File: src/rtl/gray_counter_param.sv
// gray_counter_param: up/down counter holding registered binary and Gray forms, with Gray load, optional saturation and terminal-count flag.
module gray_counter_param #(
  parameter int WIDTH = 4,
  parameter bit SATURATE = 1'b0
) (
  input  logic             clk,
  input  logic             rst,
  input  logic             en,
  input  logic             up,
  input  logic             load,
  input  logic [WIDTH-1:0] load_gray,
  output logic [WIDTH-1:0] gray,
  output logic [WIDTH-1:0] binary,
  output logic             term
);
  logic [WIDTH-1:0] load_bin, nxt;
  logic at_end;
  genvar i;
  generate
    for (i = 0; i < WIDTH; i++) begin : g_dec
      assign load_bin[i] = ^load_gray[WIDTH-1:i];
    end
  endgenerate
  always_comb begin
    at_end = up ? &binary : ~|binary;
    nxt = (at_end && SATURATE) ? binary : up ? binary + WIDTH'(1) : binary - WIDTH'(1);
  end
  // Gray is re-encoded from the next binary value so both registers stay consistent
  always_ff @(posedge clk) begin
    if (rst) begin
      binary <= '0;
      gray <= '0;
      term <= 1'b0;
    end else if (load) begin
      binary <= load_bin;
      gray <= load_gray;
      term <= 1'b0;
    end else if (en) begin
      binary <= nxt;
      gray <= nxt ^ (nxt >> 1);
      term <= at_end;
    end else begin
      term <= 1'b0;
    end
  end
endmodule

File: config.mk
export PLATFORM = asap7
export DESIGN_NAME = gray_counter_param
export DESIGN_NICKNAME = d
export VERILOG_FILES = /design/src/rtl/gray_counter_param.sv
export SDC_FILE = /design/constraint.sdc
export NUM_CORES = 1
export LEC_CHECK = 0
export BUFFER_PORTS_ARGS = -buffer_cell BUFx2_ASAP7_75t_R
export CAP_MARGIN = 30
export CELL_PAD_IN_SITES_DETAIL_PLACEMENT = 1
export CELL_PAD_IN_SITES_GLOBAL_PLACEMENT = 2
export CORE_ASPECT_RATIO = 1.25
export CORE_MARGIN = 2
export CORE_UTILIZATION = 30
export CORNER = TC
export DETAILED_ROUTE_END_ITERATION = 7
export GPL_ROUTABILITY_DRIVEN = 0
export PLACE_DENSITY = 0.82
export SLEW_MARGIN = 30
export SYNTH_ARGS = -nofsm -noshare
export SYNTH_HDL_FRONTEND = slang
export SYNTH_SLANG_ARGS = --single-unit
File: constraint.sdc
# times in ps, capacitances in fF
create_clock -name clk -period 261 [get_ports clk]
set_input_delay 52.2 -clock clk [delete_from_list [all_inputs] [get_ports clk]]
set_output_delay 52.2 -clock clk [all_outputs]
set_load 0.5 [all_outputs]
==> Flow_metrics.wiki, run 1 <==
{| class="wikitable"
! Metric !! Value
|-
| Total congestion overflow || 0
|-
| Worst Path Required || 294 ps
|-
| Fin crit period || 246 ps
|-
| Post-route DRC violation count || 0
|-
| Fmax || 4060 MHz
|-
| Number of detailed-routing iterations run before antenna repair || 2
|-
| Pwr/cell area || 10400 nW/um2
|-
| Largest net degree at the start of global routing || 11
|-
| Buffers inserted during post-CTS setup optimization || 0
|-
| Setup TNS || 0 ps
|-
| Number of levels in the clock H-tree || 1
|-
| Die Y || 10.0 um
|-
| Number of buffers added on ports || 17
|-
| Count of pins on the block boundary || 18
|-
| Combined buffer and inverter count along the critical path || 0
|-
| Net count reported at finish || 105
|-
| Wire length after detailed routing || 213 um
|-
| Antenna fix cells || 0
|-
| Worst IR Drop VDD || 3.34 mV
|-
| Number of unique standard cell types used by synthesis || 25
|-
| Measured slew at the worst slew-check pin || 63.3 ps
|-
| Ratio of final minimum period to clock period || 94.3%
|-
| Synthesized netlist cell count || 71
|-
| Leakage power || 8.71 nW
|-
| Horizontal die dimension || 8.81 um
|-
| Seq cells post-synth || 8
|-
| Critical path capture point type || flop
|-
| Rel. slew slack || 80.2%
|-
| Number of buffers inserted by hold repair at cts || 0
|-
| Global router's overall resource usage || 3.20%
|-
| CTS root buffer || BUFx2_ASAP7_75t_R
|-
| Final design area excluding fillers || 11.6 um2
|-
| Unrepaired setup endpoints after global routing || no
|-
| Wire length of the first global-routing pass || 345 um
|-
| Fillers || 197
|-
| Share of post-route cells with drive strength above 1 || 49.5%
|-
| Hold Crit Class || primary input to flop
|-
| Effective utilization at floorplan || 32.1%
|-
| Placed cell areas || 11.3 um2
|-
| Worst Path Max Fanout || 4
|-
| Delay-heaviest family, CP || XOR/XNOR gates
|-
| Leading cell types in the layout, fill and taps excluded || BUFx2_ASAP7_75t_R (20), INVx1_ASAP7_75t_R (8), DFFHQNx1_ASAP7_75t_R (8)
|-
| Run status || completed
|-
| Number of global-route vias before repair || 719
|-
| Worst setup path category || flop to flop
|-
| Count of routing violations after the opening detailed-route iteration || 11
|-
| Average detailed-routed wire length per instance || 1.58 um
|-
| Number of sinks on the clock net || 8
|-
| Largest stage delay on the critical path || 62 ps
|-
| Critical-path cell list || FAx1 > XNOR2x2 > XNOR2x2 > AOI211x1 > OA21x2 > OR3x2
|-
| Final setup skew || 2.23 ps
|-
| Mean Syn Cell Area || 0.122 um2
|-
| Worst EP arrival || 279 ps
|-
| # Max-Cap Violations || 0
|-
| DR vias || 691
|-
| Number of buffers created by CTS || 3
|-
| Clock edge transition at the registers on the reported setup and hold paths || 17 ps
|-
| Clock tree from TritonCTS || done
|-
| Fin. Hold Viols || 0
|-
| Fraction of the yosys area taken by sequential cells || 26.9%
|-
| Clock insertion delay at the later pin of the skew report || 38 ps
|-
| Netlist area before placement || 8.66 um2
|-
| Final antenna-violating net count || 0
|-
| Number of warnings reported in the yosys synthesis log || 1
|-
| Number of buffers on the longest clock path || 2
|-
| Util after Layout || 42.9%
|-
| Total number of placement rows || 21
|-
| Synth Net Count || 81
|-
| Most common cell after layout, fill and taps aside || BUFx2_ASAP7_75t_R
|-
| Layout Area Growth over Synthesis || 33.5%
|-
| Number of gates resized after CTS || 0
|-
| Most common cell on crit path || XNOR2x2_ASAP7_75t_R
|-
| Max stage delay cell, worst path || DFFHQNx1_ASAP7_75t_R
|-
| Area of the core || 26.9 um2
|-
| Final setup viols || 0
|-
| DR vias/cell || 5.12
|-
| Pins over their slew limit || 0
|-
| Setup crit start kind || flop
|-
| Dpl hpwl || 183 um
|-
| Overall die area || 88.1 um2
|}
kinds of logic after synthesis:
logic type	Yosys count	synth area share, %
DFF	8	26.9
AOI/OAI and AO/OA	18	23.2
xor gates and xnor gates	8	15.2
and+or+nand+nor	21	22.7
adders and majority gates	1	2.36
buffers and inverters	15	9.60
area by class of cell:
cell class                      count  area (um2)  area share (%)
Clock buffer                        3       0.219            1.89
Inverter                           12       0.612            5.30
Multi-Input combinational cell     48        5.50            47.5
Sequential cell                     8        2.33            20.2
Tap cell                           42        1.22            10.6
Timing Repair Buffer               22        1.68            14.5
layer usage:
metal,wire (um),up-vias,global-route usage (%),part of all wire (%)
M5,24,0,2.95,11
M1,-,285,-,-
M2,72,367,5.09,34
M7,0,-,0,0
M3,107,24,6.69,50
M4,9,15,0.881,4.2
M6,0,0,0,0
path summary, 6_finish.rpt:
path | startpoint | to | slack (ps) | depth (start not counted)
hold reg to reg | gray[1] | gray[1] | 72 | 2
hold / removal | en | term | 46 | 2
setup reg to reg | binary[0] | gray[2] | 15 | 6
setup / recovery | binary[0] | gray[2] | 15 | 6
metrics by stage:
stage,hold slack [ps],total power [mW],instances,worst slack [ps]
2_1_floorplan,65.0,0.0832,71,9.18
3_3_place_gp,70.9,0.0972,132,15.8
3_5_place_dp,73.9,0.0980,132,11.2
4_1_cts,46.5,0.122,135,14.1
5_1_grt,45.8,0.126,135,9.04
6_report,46.4,0.121,135,14.8
state kept, by name, summed over array words and instances (netlist names):
signal and count:
gray 4, binary 3, term 1
cells in the mapped netlist (all sizes together):
| master | count | area share [%] |
|---|---|---|
| OR3 | 2 | 2.2 |
| BUF | 3 | 2.5 |
| AND5 | 1 | 1.3 |
| NAND2 | 1 | 1.0 |
| DFFHQN | 8 | 27 |
| AOI211 | 1 | 2.0 |
| OA211 | 3 | 4.0 |
| AO21 | 6 | 6.1 |
| OA21 | 3 | 3.5 |
| INV | 12 | 7.1 |
| XNOR2 | 8 | 15 |
| OR4 | 2 | 2.4 |
| NOR2 | 5 | 5.1 |
| AOI21 | 2 | 2.7 |
| OR2 | 1 | 1.0 |
| AO221 | 2 | 3.4 |
| AO22 | 1 | 1.5 |
| AND3 | 2 | 2.0 |
| AND4 | 4 | 4.7 |
| AND2 | 3 | 3.0 |
| FA | 1 | 2.4 |
power breakdown:
group	switching (mW)	internal, mW	total (mW)
sequential	0.00393	0.0414	0.0453
combinational	0.0222	0.0287	0.0509
clock	0.0127	0.0118	0.0245
total	0.0388	0.0819	0.121
Power figures use the tool's default switching activity.
==> inputs of run 2 (changes only) <==
BUFFER_PORTS_ARGS = unset   (was -buffer_cell BUFx2_ASAP7_75t_R)
DONT_BUFFER_PORTS = 1   (was unset)
PLACE_DENSITY = 0.73   (was 0.82)
clock period = 230 ps   (was 261 ps; I/O delays follow)
==> Flow_metrics.wiki, run 2 (same netlist as run 1, synthesis figures left out) <==
{| class="wikitable"
! Metric !! Value
|-
| Largest net degree at the start of global routing || 12 (+1)
|-
| Leakage power || 7.49 nW (-14%)
|-
| Fillers || 168 (-15%)
|-
| Rel. slew slack || 80.2% (about the same)
|-
| Setup ws final || -8.49 ps (-23.3 ps)
|-
| Number of sinks on the clock net || 8 (unchanged)
|-
| Horizontal die dimension || 8.81 um (unchanged)
|-
| Register with the highest flop count || gray
|-
| Dpl hpwl || 156 um (-15%)
|-
| Layout Area Growth over Synthesis || 19.4%
|-
| Net count reported at finish || 88 (-16%)
|-
| Max stage delay cell, worst path || DFFHQNx1_ASAP7_75t_R
|-
| Worst Path Max Fanout || 4 (unchanged)
|-
| Total number of placement rows || 21 (unchanged)
|-
| Number of buffers added on ports || 0 (-17)
|-
| # Max-Cap Violations || 0 (unchanged)
|-
| Delay-heaviest family, CP || XOR/XNOR gates
|-
| Post-route DRC violation count || 0 (unchanged)
|-
| Leading registers by flop count || gray x4, binary x3, term x1
|-
| DR vias/cell || 5.46 (+6.6%)
|-
| Number of flip-flops under the largest register name || 4 (unchanged)
|-
| Share of post-route cells with drive strength above 1 || 38.2% (-11 points)
|-
| Worst setup path category || flop to flop
|-
| Number of buffers inserted by hold repair at cts || 0 (unchanged)
|-
| Util after Layout || 38.4% (-4.5 points)
|-
| Measured slew at the worst slew-check pin || 63.2 ps (-0.0719 ps)
|-
| Critical-path cell list || FAx1 > XNOR2x2 > XNOR2x2 > AOI211x1 > OA21x2 > OR3x2
|-
| Pins over their slew limit || 0 (unchanged)
|-
| Overall die area || 88.1 um2 (unchanged)
|-
| Ratio of final minimum period to clock period || 104% (+9.3 points)
|-
| Final setup skew || 1.26 ps (-0.966 ps)
|-
| Total congestion overflow || 0 (unchanged)
|-
| Wire length of the first global-routing pass || 306 um (-11%)
|-
| Clock edge transition at the registers on the reported setup and hold paths || 16 ps (about the same)
|-
| Leading cell types in the layout, fill and taps excluded || INVx1_ASAP7_75t_R (8), DFFHQNx1_ASAP7_75t_R (8), AO21x1_ASAP7_75t_R (6), XNOR2x2_ASAP7_75t_R (6)
|-
| Largest stage delay on the critical path || 61 ps (about the same)
|-
| Cell count after placement || 113 (-14%)
|-
| Number of levels in the clock H-tree || 1 (unchanged)
|-
| Pwr/cell area || 12400 nW/um2 (+19%)
|-
| Worst Path Required || 265 ps (-30 ps)
|-
| Clock tree from TritonCTS || done
|-
| Die Y || 10.0 um (unchanged)
|-
| Area of the core || 26.9 um2 (unchanged)
|-
| Run status || complete, but fails checks
|-
| Most common cell on crit path || XNOR2x2_ASAP7_75t_R
|-
| Number of detailed-routing iterations run before antenna repair || 2 (unchanged)
|-
| Average detailed-routed wire length per instance || 1.66 um (+5.3%)
|-
| Fin crit period || 238 ps (-7.75 ps)
|-
| Worst IR Drop VDD || 3.00 mV (-10%)
|-
| Global router's overall resource usage || 2.84% (-0.35 points)
|-
| Effective utilization at floorplan || 32.1% (unchanged)
|-
| Unrepaired setup endpoints after global routing || yes
|-
| Count of pins on the block boundary || 18 (unchanged)
|-
| Count of routing violations after the opening detailed-route iteration || 6 (-5)
|-
| Worst EP arrival || 273 ps (-6 ps)
|-
| Number of buffers on the longest clock path || 2 (unchanged)
|-
| Fmax || 4190 MHz (+3.2%)
|-
| Combined buffer and inverter count along the critical path || 0 (unchanged)
|-
| Number of buffers created by CTS || 3 (unchanged)
|-
| Critical path capture point type || flop
|-
| Register area || 2.33 um2 (unchanged)
|-
| Antenna fix cells || 0 (unchanged)
|-
| CTS root buffer || BUFx2_ASAP7_75t_R
|-
| Clock insertion delay at the later pin of the skew report || 38 ps (about the same)
|-
| Final antenna-violating net count || 0 (unchanged)
|-
| Number of global-route vias before repair || 609 (-15%)
|-
| Count of placed standard cells in the final layout, fillers left out || 118 (-13%)
|-
| Failing checks || setup timing
|-
| Final setup viols || 2 (+2)
|-
| Hold Crit Class || primary input to flop
|-
| Minimum setup slack after placement || -6.48 ps (-17.7 ps)
|-
| DR vias || 644 (-6.8%)
|-
| Fin. Hold Viols || 0 (unchanged)
|-
| Combined area of the multi-input logic cells || 5.50 um2 (unchanged)
|-
| Wire length after detailed routing || 196 um (-8.0%)
|-
| Setup crit start kind || flop
|}
-- run 2: metal layers --
layer,routed length [um],share of wire [%],track usage [%]
M7,0,0,0
M6,0,0,0
M5,11,5.6,1.59
M4,31,16,2.60
M3,83,42,4.82
M2,70,36,5.16
-- run 2: worst paths after layout --
kind         slack, ps         to  cells after the start       from
max                 -8    gray[2]                      6  binary[0]
min                  2  binary[1]                      1       load
max reg2reg         -8    gray[2]                      6  binary[0]
min reg2reg         75    gray[1]                      2    gray[1]
-- run 2: area by class of cell --
cell class	count	area share, %
timing repair buffer	5	4.23
sequential	8	22.6
clock buffer	3	2.12
inverter	12	6.06
multi-input combinational	48	53.2
tap	42	11.8
-- run 2: through the flow --
step	TNS (ps)	hold slack [ps]	total power, mW	cell area [um2]
finish	-12.8	1.52	0.128	10.3
global route	-30.1	0.245	0.132	10.3
CTS	-14.0	0.531	0.128	10.1
detailed placement	-9.75	44.1	0.0997	9.93
global placement	-7.91	44.0	0.0998	9.93
floorplan	-53.2	58.8	0.0944	8.66
-- run 2: timing repair --
action / 4_1_cts / 5_1_grt
pin swaps: 3 / 3
endpoints found under the setup margin: 2 / 3
setup buffers: 0 / 2
resized for setup: 0 / 1
-- run 2: report_power, final --
| part | switching (mW) | internal (mW) |
|---|---|---|
| registers | 0.00446 | 0.0469 |
| clock network | 0.0151 | 0.0134 |
| logic | 0.0203 | 0.0277 |
==> inputs of run 3 (changes only) <==
ABC_AREA = 1   (was unset)
==> Flow_metrics.wiki, run 3 <==
{| class="wikitable"
! Metric !! Value
|-
| Fraction of the yosys area taken by sequential cells || 23.9% (-3.1 points)
|-
| Number of levels in the clock H-tree || 1 (unchanged)
|-
| Int Power || 0.0869 mW (-1.2%)
|-
| Number of flip-flops under the largest register name || 4 (unchanged)
|-
| Top cell type by total area after synthesis || DFFHQNx1_ASAP7_75t_R
|-
| Setup TNS || 0 ps (+12.8 ps)
|-
| Clock edge transition at the registers on the reported setup and hold paths || 18 ps (+2 ps)
|-
| Mean Syn Cell Area || 0.119 um2 (-2.3%)
|-
| Placed cell areas || 10.9 um2 (+10%)
|-
| Count of pins on the block boundary || 18 (unchanged)
|-
| P_sw || 0.0434 mW (+8.9%)
|-
| Hold_ws || 11.3 ps (+9.75 ps)
|-
| Number of buffers added on ports || 0 (unchanged)
|-
| Pwr/cell area || 11500 nW/um2 (-7.3%)
|-
| Util after Layout || 36.5% (-1.9 points)
|-
| Die Y || 10.4 um (+3.7%)
|-
| Share of post-route cells with drive strength above 1 || 32.6% (-5.6 points)
|-
| CTS root buffer || BUFx2_ASAP7_75t_R
|-
| Overall die area || 94.5 um2 (+7.2%)
|-
| Unrepaired setup endpoints after global routing || yes
|-
| Cell types with the highest counts after synthesis || INVx1_ASAP7_75t_R (12), AOI21x1_ASAP7_75t_R (10), DFFHQNx1_ASAP7_75t_R (8)
|-
| Fmax || 4590 MHz (+9.5%)
|-
| Leading registers by flop count || gray x4, binary x3, term x1
|-
| Leakage power || 7.62 nW (+1.7%)
|-
| Fin. Hold Viols || 0 (unchanged)
|-
| Number of unique standard cell types used by synthesis || 25 (unchanged)
|-
| Run status || completed
|-
| Rel. slew slack || 78.1% (-2.2 points)
|-
| Antenna fix cells || 0 (unchanged)
|-
| Crit path capture || gray[1]
|-
| Post-route DRC violation count || 0 (unchanged)
|-
| Worst Path Max Fanout || 2 (-2)
|-
| Most common cell in the synthesized netlist || INVx1_ASAP7_75t_R
|-
| Netlist area before placement || 9.77 um2 (+13%)
|-
| DR vias/cell || 4.84 (-11%)
|-
| Wire length after detailed routing || 197 um (+0.51%)
|-
| Largest net degree at the start of global routing || 15 (+3)
|-
| Pins over their slew limit || 0 (unchanged)
|-
| Net count reported at finish || 97 (+10%)
|-
| Share of the synthesized area in the top cell type || 23.9% (-3.1 points)
|-
| Clock tree from TritonCTS || done
|-
| Fin crit period || 218 ps (-20.6 ps)
|-
| Critical path capture point type || flop
|-
| Number of gates resized after CTS || 0 (unchanged)
|-
| Final design area excluding fillers || 11.4 um2 (+10%)
|-
| Measured slew at the worst slew-check pin || 70.2 ps (+6.97 ps)
|-
| Power share of the clock group || 24.7% (+2.4 points)
|-
| Number of global-route vias before repair || 663 (+8.9%)
|-
| Fraction of power spent switching nets || 33.3% (+2.1 points)
|-
| Fillers || 201 (+20%)
|-
| Average detailed-routed wire length per instance || 1.49 um (-10%)
|-
| Total congestion overflow || 0 (unchanged)
|-
| Worst IR Drop VDD || 4.03 mV (+35%)
|-
| Final setup skew || 0.277 ps (-0.987 ps)
|-
| Count of routing violations after the opening detailed-route iteration || 23 (+17)
|-
| Horizontal die dimension || 9.10 um (+3.4%)
|-
| Worst Path Required || 257 ps (-7 ps)
|-
| Global router's overall resource usage || 2.64% (-0.20 points)
|-
| Wire length of the first global-routing pass || 313 um (+2.3%)
|-
| Synthesized netlist cell count || 82 (+15%)
|-
| Leading cell types in the layout, fill and taps excluded || INVx1_ASAP7_75t_R (12), AOI21x1_ASAP7_75t_R (10), NAND2x1_ASAP7_75t_R (7)
|-
| Setup crit start kind || flop
|-
| Effective utilization at floorplan || 31.3% (-0.82 points)
|-
| Worst setup path category || flop to flop
|-
| Total number of placement rows || 23 (+9.5%)
|-
| Area of the core || 31.2 um2 (+16%)
|-
| Synth Net Count || 92 (+14%)
|-
| Number of buffers created by CTS || 3 (unchanged)
|-
| Seq cells post-synth || 8 (unchanged)
|-
| Startpoint of the most critical setup path || binary[0]
|-
| Layout Area Growth over Synthesis || 16.4%
|-
| Register area || 2.36 um2 (+1.2%)
|-
| Dpl hpwl || 173 um (+11%)
|-
| DR vias || 639 (-0.78%)
|-
| Top_reg_cell synth || DFFHQNx1_ASAP7_75t_R
|-
| Final antenna-violating net count || 0 (unchanged)
|-
| Part of the total power dissipated in combinational logic || 36.7% (-0.9 points)
|-
| Logic depth of the worst register-to-register path || 6 (unchanged)
|-
| Ratio of final minimum period to clock period || 94.7% (-9.0 points)
|-
| Leading cell types by total area after synthesis || DFFHQNx1_ASAP7_75t_R (24%), AOI21x1_ASAP7_75t_R (12%), XOR2x2_ASAP7_75t_R (6.6%)
|-
| Most common cell after layout, fill and taps aside || INVx1_ASAP7_75t_R
|-
| # Max-Cap Violations || 0 (unchanged)
|-
| Final setup viols || 0 (-2)
|-
| Clock insertion delay at the later pin of the skew report || 37 ps (about the same)
|-
| Share of synthesized registers carrying an async set or reset || 0% (unchanged)
|-
| Number of buffers on the longest clock path || 2 (unchanged)
|-
| Number of warnings reported in the yosys synthesis log || 1 (unchanged)
|-
| Part of the power in registers || 38.6% (-1.6 points)
|-
| Hold Crit Class || primary input to flop
|-
| Endpoint of the worst-slack reg-to-reg timing path || gray[1]
|-
| Register with the highest flop count || gray
|-
| Worst-case register-to-register setup slack || 12 ps (+21 ps)
|-
| Number of detailed-routing iterations run before antenna repair || 2 (unchanged)
|-
| Crit Reg-Reg Startpoint || binary[0]
|-
| Number of sinks on the clock net || 8 (unchanged)
|-
| Worst EP arrival || 245 ps (-28 ps)
|-
| Combined area of the multi-input logic cells || 6.30 um2 (+15%)
|}
run 3: power by group through the flow:
| stage | clock network [mW] | logic, mW | registers, mW |
|---|---|---|---|
| 3_3_place_gp | 0 | 0.0479 | 0.0516 |
| 5_1_grt | 0.0345 | 0.0511 | 0.0505 |
| 2_1_floorplan | 0 | 0.0445 | 0.0527 |
| 4_1_cts | 0.0327 | 0.0485 | 0.0503 |
| 6_report | 0.0322 | 0.0478 | 0.0503 |
| 3_5_place_dp | 0 | 0.0478 | 0.0516 |
run 3: final cells by class:
type                    instances  area share [%]
multi-input cells              54            55.4
flip-flops and latches          8            20.8
well taps                      46            11.8
inverters                      16            6.67
repair buffers                  4            2.82
clock buffers                   4            2.56
run 3: worst max-delay path, cell delays in order, from the launching register on:
cell and delay, ps:
DFFHQNx2_ASAP7_75t_R 62, FAx1_ASAP7_75t_R 47, INVx1_ASAP7_75t_R 17, AO21x1_ASAP7_75t_R 27
AND2x2_ASAP7_75t_R 23, AOI21x1_ASAP7_75t_R 10, OA21x2_ASAP7_75t_R 22
run 3: per-stage QoR:
stage	setup WS (ps)	total power, mW	std cells
floorplan	-0.0573	0.0972	82
global placement	8.33	0.0994	126
detailed placement	7.32	0.0994	126
CTS	9.07	0.132	131
global route	-0.795	0.136	132
finish	12.2	0.130	132
run 3: metal layers:
metal  global-route usage [%]  wire [um]
M2                       4.85         66
M3                       4.89         95
M4                       1.47         22
M5                       1.77         12
M6                          0          0
M7                          0          0
run 3: cells by family (layout without fill, tap and decap cells):
group	count (synthesis)	after routing	share of synthesized area, %
AOI/OAI and AO/OA	26	26	29.9
xor gates and xnor gates	7	7	11.8
adders and majority gates	1	1	2.09
buffers and inverters	20	24	11.6
DFF	8	8	23.9
and+or+nand+nor	20	20	20.7
run 3: worst min-delay path by stage:
stage,startpoint,end,slack (ps),cells past startpoint
5_1_grt,load_gray[3],gray[3],11,2
6_report,load_gray[0],gray[0],11,2
3_5_place_dp,rst,gray[3],42,1
2_1_floorplan,load_gray[0],gray[0],55,2
4_1_cts,rst,binary[2],0.6,1
3_3_place_gp,rst,gray[3],42,1
run 3: repair_timing:
action / 4_1_cts / 5_1_grt
setup buffers: 0 / 0
hold buffers: 1 / 1
endpoints found under the setup margin: 0 / 1
endpoints found under the hold margin: 2 / 1
